$ cat src/rtl/tmds_channel_decoder_pkg.sv
// tmds_channel_decoder_pkg: TMDS control tokens and aligner FSM states shared by the RX channel decoder.
package tmds_channel_decoder_pkg;
  localparam logic [9:0] CTRL_TOK_00 = 10'b1101010100;
  localparam logic [9:0] CTRL_TOK_01 = 10'b0010101011;
  localparam logic [9:0] CTRL_TOK_10 = 10'b0101010100;
  localparam logic [9:0] CTRL_TOK_11 = 10'b1010101011;
  typedef enum logic [1:0] {
    SEARCH = 2'd0,
    SLIP   = 2'd1,
    LOCKED = 2'd2
  } state_e;
endpackage

$ cat src/rtl/tmds_symbol_decode.sv
// tmds_symbol_decode: combinational TMDS symbol decode to control bits or a pixel byte.
module tmds_symbol_decode
  import tmds_channel_decoder_pkg::*;
(
  input  logic [9:0] i_sym,
  output logic       o_is_ctrl,
  output logic       o_c1,
  output logic       o_c0,
  output logic [7:0] o_q
);
  logic [7:0] w_d;
  assign w_d = i_sym[9] ? ~i_sym[7:0] : i_sym[7:0];
  assign o_q = {w_d[7:1] ^ w_d[6:0] ^ {7{~i_sym[8]}}, w_d[0]};
  assign o_is_ctrl = i_sym == CTRL_TOK_00 || i_sym == CTRL_TOK_01 ||
                     i_sym == CTRL_TOK_10 || i_sym == CTRL_TOK_11;
  assign {o_c1, o_c0} = i_sym == CTRL_TOK_11 ? 2'b11 :
                        i_sym == CTRL_TOK_10 ? 2'b10 :
                        i_sym == CTRL_TOK_01 ? 2'b01 : 2'b00;
endmodule

$ cat src/rtl/tmds_channel_decoder.sv
// tmds_channel_decoder: one TMDS RX data channel; barrel-shift word alignment locked on
// control-token runs, then symbol decode to pixel byte or c0/c1.
module tmds_channel_decoder
  import tmds_channel_decoder_pkg::*;
#(
  parameter int CTRL_RUN      = 8,
  parameter int SEARCH_WINDOW = 2048,
  parameter int LOCK_TIMEOUT  = 4096
) (
  input  logic       I_clk,
  input  logic       I_rst_n,
  input  logic [9:0] I_raw_word,
  output logic [7:0] O_data,
  output logic       O_c0,
  output logic       O_c1,
  output logic       O_de,
  output logic       O_locked,
  output logic [3:0] O_offset
);
  localparam int RW = $clog2(CTRL_RUN + 1);
  localparam int WW = $clog2(SEARCH_WINDOW);
  localparam int TW = $clog2(LOCK_TIMEOUT);
  logic [9:0]    r_raw_d;
  logic [9:0]    r_sym;
  logic [3:0]    r_offset;
  logic [RW-1:0] r_run_cnt;
  logic [WW-1:0] r_win_cnt;
  logic [TW-1:0] r_to_cnt;
  state_e        r_state;
  state_e        w_next;
  logic [19:0]   w_window;
  logic [9:0]    w_sym_next;
  logic          w_is_ctrl;
  logic          w_tc1;
  logic          w_tc0;
  logic [7:0]    w_q;
  logic          w_lk;
  logic          w_de;
  logic          w_c0;
  logic          w_c1;
  logic [7:0]    w_data;
  assign w_window   = {I_raw_word, r_raw_d};
  assign w_sym_next = w_window[{1'b0, r_offset} +: 10];
  assign O_offset   = r_offset;
  tmds_symbol_decode u_dec (
    .i_sym    (r_sym),
    .o_is_ctrl(w_is_ctrl),
    .o_c1     (w_tc1),
    .o_c0     (w_tc0),
    .o_q      (w_q)
  );
  // Counters only run while the FSM stays in their own state, so they never pass their thresholds.
  always_ff @(posedge I_clk or negedge I_rst_n) begin
    if (!I_rst_n) begin
      r_raw_d   <= '0;
      r_sym     <= '0;
      r_offset  <= '0;
      r_state   <= SEARCH;
      r_run_cnt <= '0;
      r_win_cnt <= '0;
      r_to_cnt  <= '0;
    end else begin
      r_raw_d   <= I_raw_word;
      r_sym     <= w_sym_next;
      r_state   <= w_next;
      r_offset  <= r_state == SLIP ? (r_offset == 4'd9 ? 4'd0 : r_offset + 4'd1) : r_offset;
      r_run_cnt <= r_state == SEARCH && w_next == SEARCH && w_is_ctrl ? r_run_cnt + 1'b1 : '0;
      r_win_cnt <= r_state == SEARCH && w_next == SEARCH ? r_win_cnt + 1'b1 : '0;
      r_to_cnt  <= r_state == LOCKED && w_next == LOCKED && !w_is_ctrl ? r_to_cnt + 1'b1 : '0;
    end
  end
  always_comb begin
    w_next = SEARCH;
    if (r_state == SEARCH)
      w_next = w_is_ctrl && r_run_cnt == RW'(CTRL_RUN - 1) ? LOCKED :
               r_win_cnt == WW'(SEARCH_WINDOW - 1) ? SLIP : SEARCH;
    else if (r_state == LOCKED)
      w_next = !w_is_ctrl && r_to_cnt == TW'(LOCK_TIMEOUT - 1) ? SEARCH : LOCKED;
  end
  always_comb begin
    w_lk   = r_state == LOCKED;
    w_de   = w_lk && !w_is_ctrl;
    w_data = w_de ? w_q : 8'd0;
    w_c0   = w_lk ? (w_is_ctrl ? w_tc0 : O_c0) : 1'b0;
    w_c1   = w_lk ? (w_is_ctrl ? w_tc1 : O_c1) : 1'b0;
  end
  always_ff @(posedge I_clk or negedge I_rst_n) begin
    if (!I_rst_n) begin
      O_data   <= '0;
      O_c0     <= 1'b0;
      O_c1     <= 1'b0;
      O_de     <= 1'b0;
      O_locked <= 1'b0;
    end else begin
      O_data   <= w_data;
      O_c0     <= w_c0;
      O_c1     <= w_c1;
      O_de     <= w_de;
      O_locked <= w_lk;
    end
  end
endmodule
$ cat config.mk
export PLATFORM = asap7
export DESIGN_NAME = tmds_channel_decoder
export DESIGN_NICKNAME = d
export VERILOG_FILES = /design/src/rtl/tmds_channel_decoder_pkg.sv /design/src/rtl/tmds_symbol_decode.sv /design/src/rtl/tmds_channel_decoder.sv
export SDC_FILE = /design/constraint.sdc
export NUM_CORES = 1
export LEC_CHECK = 0
export BUFFER_PORTS_ARGS = -buffer_cell BUFx2_ASAP7_75t_R
export CORE_MARGIN = 2
export CORE_UTILIZATION = 40
export CORNER = TC
export DETAILED_ROUTE_END_ITERATION = 8
export PLACE_DENSITY_LB_ADDON = 0.3
export RECOVER_POWER = 100
export SLEW_MARGIN = 10
export SYNTH_ARGS = -nofsm -noshare
export SYNTH_HDL_FRONTEND = slang
export SYNTH_HIERARCHICAL = 1
export SYNTH_MINIMUM_KEEP_SIZE = 0
export SYNTH_SLANG_ARGS = --single-unit
$ cat constraint.sdc
# times in ps, capacitances in fF
create_clock -name I_clk -period 330 [get_ports I_clk]
set_input_delay 49.5 -clock I_clk [delete_from_list [all_inputs] [get_ports I_clk]]
set_output_delay 49.5 -clock I_clk [all_outputs]
set_load 10 [all_outputs]
==> results of run 1 <==
## layout make-up
cell class                      count  area [µm²]  share of cell area (%)
Multi-Input combinational cell    240        25.0                    39.8
Sequential cell                    65        24.6                    39.2
Timing Repair Buffer               56        4.52                    7.20
Tie cell                           65        2.84                    4.53
Tap cell                           82        2.39                    3.81
Inverter                           39        1.71                    2.72
Clock buffer                       10       0.991                    1.58
Clock inverter                      6       0.714                    1.14
## synth_stat cells
| master | instances |
|---|---|
| NOR2x1 | 7 |
| AO32x1 | 3 |
| OAI21x1 | 9 |
| AND2x4 | 1 |
| AOI211x1 | 1 |
| BUFx3 | 1 |
| OA21x2 | 5 |
| NAND3x1 | 1 |
| NOR3x1 | 1 |
| NAND2x1 | 29 |
| TIEHIx1 | 1 |
| AO32x2 | 2 |
| XNOR2x2 | 8 |
| AOI22x1 | 3 |
| XOR2x2 | 13 |
| AND5x1 | 3 |
| INVx1 | 39 |
| BUFx2 | 17 |
| OA222x2 | 3 |
| AND2x2 | 44 |
| AND4x1 | 7 |
| AO22x1 | 1 |
| AOI21x1 | 7 |
| OR4x1 | 4 |
| OR5x1 | 3 |
| AND3x1 | 25 |
| OR2x2 | 8 |
| DFFASRHQNx1 | 65 |
| AO211x2 | 1 |
| OR3x1 | 13 |
| AO21x1 | 23 |
| AO221x1 | 2 |
| OA211x2 | 12 |
## cells by family after synthesis
group | synth area share, %
flip-flops | 46.9
XOR/XNOR | 6.40
other | 0.0832
AND/OR/NAND/NOR | 25.3
AO/OA/AOI/OAI | 15.6
buffers and inverters | 5.77
## critical path, cell delays in order, from the launching register on
cell and delay [ps]:
DFFASRHQNx1 56, INVx1 19, AND2x4 24, AND5x1 26, AO32x2 40, NAND2x1 19
OR2x2 26, AND3x1 32, OA21x2 32, AND3x1 27
## power by group through the flow
stage | clock network (W) | logic (W) | registers, W
after CTS | 0.000156 | 0.0000465 | 0.000151
final | 0.000153 | 0.0000465 | 0.000151
after detailed placement | 0 | 0.0000446 | 0.000156
after floorplan | 0 | 0.0000329 | 0.000155
after global placement | 0 | 0.0000443 | 0.000156
after global routing | 0.000163 | 0.0000494 | 0.000151
## metal layers
layer  wire, µm  share of wire [%]  track usage (%)  up-vias
M7            0                  0                0        -
M6            0                  0                0        0
M5           15                1.6             1.41        0
M4           86                9.3             1.95       16
M3          442                 48             8.76      149
M2          380                 41             11.2     2008
M1            -                  -                -     1389
## repair_timing
action,in CTS,in global routing
gates resized for setup,0,0
endpoints found under the hold margin,10,2
endpoints found under the setup margin,0,6
hold buffers,10,2
## state kept, by name, summed over array words and instances, names as in the netlist
register   count
r_run_cnt      4
r_sym         10
O_data         8
r_win_cnt     11
O_c0           1
O_de           1
O_c1           1
r_to_cnt      12
r_state        2
O_locked       1
r_raw_d       10
O_offset       4
## per-stage QoR
step / TNS (ps) / total power [W] / instance area, µm² / cells / utilization, %
2_1_floorplan: 0 / 0.000188 / 55.4 / 426 / -
3_3_place_gp: 0 / 0.000200 / 60.2 / 534 / 47.7
3_5_place_dp: 0 / 0.000200 / 60.2 / 534 / 47.7
4_1_cts: 0 / 0.000353 / 62.6 / 560 / 49.7
5_1_grt: -0.504 / 0.000364 / 62.8 / 563 / 49.8
6_report: 0 / 0.000350 / 62.8 / 563 / 49.8
## worst max path at each step
stage,startpoint,endpoint,cells past startpoint
floorplan,r_sym[0],O_data[0],9
global placement,r_sym[1],r_win_cnt[3],9
detailed placement,r_sym[1],r_win_cnt[2],9
CTS,r_sym[1],r_win_cnt[8],9
global route,r_sym[1],r_win_cnt[7],9
finish,r_sym[1],r_win_cnt[8],9
==> metrics.md, run 1 <==
| Metric | Value |
|---|---|
| Drc violations | 0 |
| Sequential power share | around 43% |
| WHS Endpoint | r_raw_d[7] |
| #FFs+latches synth | between 60 and 70 |
| Switch share | 33.9% |
| I/O pin count | 28 |
| Clock latency on the worst-skew pair | 64 ps |
| Setup Buffers After CTS | 0 |
| Hold depth | 2 |
| Vias in the first global route | approximately 3,100 |
| CTS root buf | BUFx4 |
| CTS Buf Count | 9 |
| Core area | ~130 µm² |
| F_max | a little over 3000 MHz |
| Die area | roughly 240 µm² |
| Synth-to-layout area growth | 19.4% |
| Critical Path End Type | flop |
| Synth cell types | 33 |
| Worst-path maximum fanout | 5 |
| Pwr per Cell Area | roughly 5600 nW/µm² |
| Pre-antenna DRT Iters | 4 |
| Syn_area_per_cell | between 0.1 and 0.15 µm² |
| Clock Sinks | between 60 and 70 |
| RePlAce Congestion | roughly 0.53 |
| Logic pwr share | between 10% and 20% |
| Post-Syn Area | 52.6 µm² |
| Largest cells by area after synthesis | DFFASRHQNx1, AND2x2, NAND2x1, AND3x1, XOR2x2 |
| Worst Clk Skew | roughly 4.8 ps |
| Max-cap violations | 0 |
| Final ANT Viol Nets | 0 |
| FILL cells | around 660 |
| GR Overflow Total | 0 |
| Sequential area share after synthesis | between 40% and 50% |
| Die Ht | 15.5 µm |
| R2r setup slk | approximately 9.4 ps |
| Initial Utilization | roughly two fifths |
| Yosys Warn Count | 33 |
| Final Hold Fails | 0 |
| Initial DRC count | 121 |
| Int Pwr | around 0.00023 W |
| Worst R2R Start | r_sym[1] |
| Clock Power Share | a little over two fifths |
| Drt total wl | around 930 µm |
| # setup viols final | 0 |
| Post-synth top area cell | DFFASRHQNx1 |
| Critical Path AT | 366 ps |
| H-Tree Depth | 3 |
| First-pass GRT wire length | 1.51 mm |
| Wirelength per Cell | about 1.6 µm |
| Maximum vdd ir drop | between 1.5 and 2 mV |
| Port bufs | 27 |
| Worst r2r dst | r_win_cnt[8] |
| Outcome | completed |
| Die width | ~15 µm |
| CTS tree | built |
| Post-synth top area share | 46.9% |
| Clock buffer depth | 2 |
| Crit path required time | ~380 ps |
| Slew at the pin with the worst max-slew slack | between 100 and 150 ps |
| Leakage power | 45.9 nW |
| Worst setup margin | between 9 and 10 ps |
| Via count | roughly 3,600 |
| Crit share post-route | around 100% |
| Setup Crit Path Kind | reg2reg |
| HP Start | I_raw_word[7] |
| Min-Delay Path Class | in2reg |
| Startpoint Class | flop |
| Worst slew margin | a little over half |
| Largest net degree at the start of global routing | 34 |
| Post-DP HPWL | ~680 µm |
| # diodes | 0 |
| Most frequent cells in the layout | DFFASRHQNx1, TIEHIx1, AND2x2, BUFx2, INVx1 |
| Vias/cell | around 6.3 |
| R2R depth | 9 |
| Final min period | between 300 and 400 ps |
| Num rows | a little over 40 |
| Nets | between 400 and 500 |
| Fraction of final layout cells sized beyond drive strength 1 | a little over a third |
| Max Slew Vio Count | 0 |
| Place WS | just under 9 ps |
| Clock transition at the registers of the reported paths | roughly 24 ps |
| NetSw | approximately 0.00012 W |
| GRT Util Overall | 4.74% |
| Cells after Synth | 362 |
| Hold slack | slightly below 5 ps |
(Power assumes the default switching activity.)
==> run 2, diff against run 1 <==
--- a/config.mk
+++ b/config.mk
@@ -10,7 +10,6 @@
 export CORE_UTILIZATION = 40
 export CORNER = TC
 export DETAILED_ROUTE_END_ITERATION = 8
-export PLACE_DENSITY_LB_ADDON = 0.3
 export RECOVER_POWER = 100
 export SLEW_MARGIN = 10
 export SYNTH_ARGS = -nofsm -noshare
==> metrics.md, run 2 (synthesis gave the netlist of run 1 again) <==
| Metric | Value |
|---|---|
| Outcome | completed (unchanged) |
| Core area | 126 µm² (unchanged) |
| Critical Path End Type | flop (unchanged) |
| Dpl cells | 533 (was 534) |
| Worst slew margin | 42.2% (was 53.7%) |
| Place WS | 5.42 ps (was 8.68 ps) |
| Final Hold Fails | 0 (unchanged) |
| Busiest grt layer | M2 (unchanged) |
| Pwr per Cell Area | 5740 nW/µm² (was 5580 nW/µm²) |
| Critical Path AT | 366 ps (about the same) |
| Nets | 486 (was 488) |
| Finished Layout Cells | 561 (was 563) |
| Initial DRC count | 164 (was 121) |
| # diodes | 0 (unchanged) |
| Post-DP HPWL | 703 µm (was 683 µm) |
| M3 Track Usage GR | 8.96% (was 8.76%) |
| Die Ht | 15.5 µm (unchanged) |
| Setup Crit Path Kind | reg2reg (unchanged) |
| Maximum vdd ir drop | 2.02 mV (was 1.53 mV) |
| Synth-to-layout area growth | 18.5% (was 19.4%) |
| Worst Clk Skew | 3.93 ps (was 4.83 ps) |
| Fraction of final layout cells sized beyond drive strength 1 | 35.5% (was 35.3%) |
| RSZ-0062 raised after global routing | false |
| Largest regs | r_to_cnt x12, r_win_cnt x11 (unchanged) |
| CTS root buf | BUFx4 (unchanged) |
| Initial Utilization | 41.7% (unchanged) |
| Post-route cell area | 62.3 µm² (was 62.8 µm²) |
| R2R depth | 9 (unchanged) |
| Drt total wl | 940 µm (was 925 µm) |
| Vias in the first global route | 3,185 (was 3,138) |
| Final min period | 320 ps (was 321 ps) |
| Hold depth | 2 (unchanged) |
| Routing usage on M4 | 1.80% (was 1.95%) |
| Worst-path maximum fanout | 5 (unchanged) |
| Leakage power | 44.9 nW (was 45.9 nW) |
| RePlAce Congestion | 0.554 (was 0.532) |
| Clock Sinks | 65 (unchanged) |
| GRT Util Overall | 4.90% (was 4.74%) |
| Min-Delay Path Class | in2reg (unchanged) |
| Startpoint Class | flop (unchanged) |
| Worst R2R Start | r_sym[0] (was r_sym[1]) |
| Clock transition at the registers of the reported paths | 23 ps (was 24 ps) |
| Largest net degree at the start of global routing | 42 (was 34) |
| Die width | 15.5 µm (unchanged) |
| First-pass GRT wire length | 1.56 mm (was 1.51 mm) |
| Port bufs | 27 (unchanged) |
| Max-cap violations | 0 (unchanged) |
| Most frequent cells in the layout | DFFASRHQNx1, TIEHIx1, AND2x2, BUFx2, INVx1 (unchanged) |
| Slew at the pin with the worst max-slew slack | 185 ps (was 148 ps) |
| FILL cells | 689 (was 658) |
| HP Start | I_raw_word[2] (was I_raw_word[7]) |
| H-Tree Depth | 3 (unchanged) |
| Setup TNS | 0 ps (unchanged) |
| Storage cell area | 24.6 µm² (unchanged) |
| Crit share post-route | 97.1% (was 97.2%) |
| Clock buffer depth | 2 (unchanged) |
| I/O pin count | 28 (unchanged) |
| Crit path required time | 375 ps (about the same) |
| Vias/cell | 6.38 (was 6.33) |
| Multi-input combinational cell area | 25.0 µm² (about the same) |
| Max Slew Vio Count | 0 (unchanged) |
| Drc violations | 0 (unchanged) |
| Worst setup margin | 9.63 ps (was 9.36 ps) |
| GR Util M2 | 11.9% (was 11.2%) |
| R2r setup slk | 10 ps (was 9 ps) |
| CTS tree | built (unchanged) |
| Die area | 239 µm² (unchanged) |
| F_max | 3120 MHz (about the same) |
| Setup Buffers After CTS | 0 (unchanged) |
| Hold slack | 4.12 ps (was 4.94 ps) |
| Largest register FFs | 12 (unchanged) |
| Via count | 3,580 (was 3,562) |
| Pre-antenna DRT Iters | 2 (was 4) |
| Area post-placement | 59.9 µm² (was 60.2 µm²) |
| Num rows | 41 (unchanged) |
| Final ANT Viol Nets | 0 (unchanged) |
| WHS Endpoint | r_raw_d[2] (was r_raw_d[7]) |
| Wirelength per Cell | 1.68 µm (was 1.64 µm) |
| # setup viols final | 0 (unchanged) |
| CTS Buf Count | 9 (unchanged) |
| Clock latency on the worst-skew pair | 63 ps (was 64 ps) |
| GR Overflow Total | 0 (unchanged) |
| Top reg by flops | r_to_cnt (unchanged) |
| Worst r2r dst | r_win_cnt[4] (was r_win_cnt[8]) |
## run 2: cell types whose count changed in the layout (fill, tap and decap cells not counted), sizes merged
cell | previous run | this run
BUF | 66 | 64
INV | 44 | 45
CKINVDC | 1 | 0
## run 2: layer usage
| layer | wire length (µm) | vias to the layer above |
|---|---|---|
| M1 | - | 1385 |
| M2 | 399 | 2038 |
| M6 | 0 | 0 |
| M5 | 15 | 0 |
| M3 | 460 | 138 |
| M7 | 0 | - |
| M4 | 65 | 19 |
## run 2: worst max-delay path, stage by stage (launching register included)
cell and delay, ps:
DFFASRHQNx1 57, INVx1 18, AND2x4 22, AND5x1 27, AO32x2 42, NAND2x1 19
OR2x2 26, AND3x2 32, OA21x2 30, AND3x1 27
## run 2: how the worst max path moves through the flow
stage	to	cells past startpoint	start
2_1_floorplan	O_data[0]	9	r_sym[0]
3_3_place_gp	r_win_cnt[4]	9	r_sym[1]
3_5_place_dp	r_win_cnt[4]	9	r_sym[1]
4_1_cts	r_win_cnt[4]	9	r_sym[1]
5_1_grt	r_win_cnt[9]	9	r_sym[1]
6_report	r_win_cnt[4]	9	r_sym[0]
## run 2: metrics by stage
stage	util, %	total power (W)
floorplan	-	0.000188
global placement	47.5	0.000200
detailed placement	47.5	0.000201
CTS	49.4	0.000361
global route	49.4	0.000372
finish	49.4	0.000358
## run 2: what timing repair did
action	4_1_cts	5_1_grt
hold buffers	11	0
gates resized for setup	0	2
hold endpoints to repair	13	0
endpoints found under the setup margin	0	9
## run 2: area by class of cell
class | instances | area share, %
Clock buffer | 10 | 1.75
Clock inverter | 6 | 0.819
Inverter | 39 | 2.76
Multi-Input combinational cell | 240 | 40.1
Sequential cell | 65 | 39.5
Tap cell | 82 | 3.84
Tie cell | 65 | 4.56
Timing Repair Buffer | 54 | 6.64
## run 2: power by group
group | internal [W] | switching, W
Sequential | 0.000149 | 0.00000162
Clock | 0.0000676 | 0.0000921
Combinational | 0.0000214 | 0.0000253
==> run 3, diff against run 2 <==
--- a/config.mk
+++ b/config.mk
@@ -6,6 +6,7 @@
 export NUM_CORES = 1
 export LEC_CHECK = 0
 export BUFFER_PORTS_ARGS = -buffer_cell BUFx2_ASAP7_75t_R
+export CORE_ASPECT_RATIO = 0.7
 export CORE_MARGIN = 2
 export CORE_UTILIZATION = 40
 export CORNER = TC
==> metrics.md, run 3 (synthesis gave the netlist of run 1 again) <==
| Metric | Value |
|---|---|
| Total chip power | 0.000367 W (was 0.000358 W) |
| Vias/cell | 6.55 (was 6.38) |
| Top reg by flops | r_to_cnt (unchanged) |
| Vias in the first global route | 3,254 (was 3,185) |
| Synth-to-layout area growth | 18.7% (was 18.5%) |
| GR Overflow Total | 0 (unchanged) |
| Initial DRC count | 109 (was 164) |
| Drt total wl | 974 µm (was 940 µm) |
| M2 Wirelength | 459 µm (was 399 µm) |
| Crit share post-route | 96.0% (was 97.1%) |
| Area post-placement | 59.9 µm² (about the same) |
| RePlAce Congestion | 0.586 (was 0.554) |
| Die width | 17.7 µm (was 15.5 µm) |
| Max Slew Vio Count | 0 (unchanged) |
| Via count | 3,595 (was 3,580) |
| Port bufs | 27 (unchanged) |
| Final Hold Fails | 0 (unchanged) |
| R2r setup slk | 13 ps (was 10 ps) |
| H-Tree Depth | 3 (unchanged) |
| CTS tree | built (unchanged) |
| Max-cap violations | 0 (unchanged) |
| # setup viols final | 0 (unchanged) |
| Startpoint Class | flop (unchanged) |
| Post-DP HPWL | 741 µm (was 703 µm) |
| Setup Crit Path Kind | reg2reg (unchanged) |
| Clock Sinks | 65 (unchanged) |
| Clock transition at the registers of the reported paths | 23 ps (about the same) |
| Final ANT Viol Nets | 0 (unchanged) |
| Die Ht | 13.6 µm (was 15.5 µm) |
| Clock latency on the worst-skew pair | 65 ps (was 63 ps) |
| Largest net degree at the start of global routing | 33 (was 42) |
| Min-Delay Path Class | in2reg (unchanged) |
| Largest regs | r_to_cnt x12, r_win_cnt x11 (unchanged) |
| Leakage power | 45.8 nW (was 44.9 nW) |
| Core area | 125 µm² (was 126 µm²) |
| Critical Path End Type | flop (unchanged) |
| Finished Layout Cells | 549 (was 561) |
| Num rows | 34 (was 41) |
| DR WL M3 | 423 µm (was 460 µm) |
| Pwr per Cell Area | 5870 nW/µm² (was 5740 nW/µm²) |
| Die area | 241 µm² (was 239 µm²) |
| Largest register FFs | 12 (unchanged) |
| CTS root buf | BUFx4 (unchanged) |
| Maximum vdd ir drop | 2.02 mV (about the same) |
| Critical Path AT | 362 ps (was 366 ps) |
| Worst slew margin | 50.4% (was 42.2%) |
| M4 routed WL | 74 µm (was 65 µm) |
| RSZ-0062 raised after global routing | false (unchanged) |
| First-pass GRT wire length | 1.58 mm (was 1.56 mm) |
| CP endpoint | r_win_cnt[8] (was r_win_cnt[4]) |
| F_max | 3160 MHz (was 3120 MHz) |
| Most frequent cells in the layout | DFFASRHQNx1, TIEHIx1, AND2x2, BUFx2, INVx1 (unchanged) |
| Worst r2r dst | r_win_cnt[8] (was r_win_cnt[4]) |
| Post-route cell area | 62.4 µm² (was 62.3 µm²) |
| Outcome | completed (unchanged) |
| Wirelength per Cell | 1.77 µm (was 1.68 µm) |
| CTS Buf Count | 9 (unchanged) |
| R2R depth | 9 (unchanged) |
| Worst R2R Start | r_sym[1] (was r_sym[0]) |
| Crit path required time | 375 ps (about the same) |
| Worst setup startpoint | r_sym[1] (was r_sym[0]) |
| Fraction of final layout cells sized beyond drive strength 1 | 35.6% (was 35.5%) |
| Nets | 488 (was 486) |
| Initial Utilization | 42.1% (was 41.7%) |
| Clock buffer depth | 2 (unchanged) |
| Slew at the pin with the worst max-slew slack | 159 ps (was 185 ps) |
| # diodes | 0 (unchanged) |
| Worst-path maximum fanout | 5 (unchanged) |
| Pre-antenna DRT Iters | 4 (was 2) |
| I/O pin count | 28 (unchanged) |
| Drc violations | 0 (unchanged) |
| Setup TNS | 0 ps (unchanged) |
| Worst Clk Skew | 5.77 ps (was 3.93 ps) |
| Final min period | 317 ps (was 320 ps) |
| GRT Util Overall | 5.01% (was 4.90%) |
| Dpl cells | 522 (was 533) |
==> run 3: cell count changes in the layout (fill, tap and decap cells not counted), moves of 2 or more <==
cell and delta:
BUFx2 -2, INVx3 -2, INVx5 +3, BUFx3 +4
==> run 3: where the power goes <==
group | switching, W | internal, W
combinational | 0.0000257 | 0.0000212
sequential | 0.00000169 | 0.000149
clock | 0.0000962 | 0.0000727
==> run 3: metal layers <==
layer | global-route usage [%] | vias to the layer above | part of all wire [%]
M4 | 1.97 | 18 | 7.6
M1 | - | 1389 | -
M3 | 8.79 | 137 | 43
M6 | 0 | 0 | 0
M2 | 12.5 | 2051 | 47
M5 | 1.29 | 0 | 1.7
M7 | 0 | - | 0
==> run 3: timing repair <==
item / 4_1_cts / 5_1_grt
setup buffers: 0 / 0
hold buffers: 10 / 0
setup endpoints to repair: 0 / 6
hold endpoints to repair: 10 / 0
resized for setup: 0 / 1
==> run 3: how the worst min path moves through the flow <==
stage / start / endpoint / slack [ps] / depth (start not counted)
after floorplan: I_rst_n / O_c0 / 28 / 0
after global placement: I_raw_word[2] / r_raw_d[2] / 57 / 1
after detailed placement: I_raw_word[1] / r_raw_d[1] / 57 / 1
after CTS: I_raw_word[5] / r_raw_d[5] / 2 / 2
after global routing: I_raw_word[1] / r_raw_d[1] / 0.08 / 2
final: I_raw_word[1] / r_raw_d[1] / 4 / 2
==> run 3: worst max-delay path, stage by stage (launching register included) <==
cell	delay (ps)
DFFASRHQNx1	61
INVx2	15
AND2x4	21
AND5x1	26
AO32x2	39
NAND2x1	19
OR2x2	26
AND3x1	32
OA21x2	32
AND3x1	27
==> run 3: stage by stage <==
| stage | hold slack, ps | util (%) | worst slack [ps] |
|---|---|---|---|
| final | 4.28 | 50.0 | 13.3 |
| after global routing | 0.0783 | 50.0 | 1.98 |
| after CTS | 2.03 | 50.0 | 6.73 |
| after global placement | 57.0 | 47.9 | 15.3 |
| after floorplan | 28.3 | - | 10.9 |
| after detailed placement | 57.2 | 47.9 | 9.99 |
==> run 3: cell type report <==
type                            instances  area [µm²]
Tap cell                               68        1.98
Multi-Input combinational cell        240        25.0
Sequential cell                        65        24.6
Clock inverter                          6       0.816
Tie cell                               65        2.84
Timing Repair Buffer                   56        4.34
Fill cell                             687        62.5
Clock buffer                           10        1.12
Inverter                               39        1.72
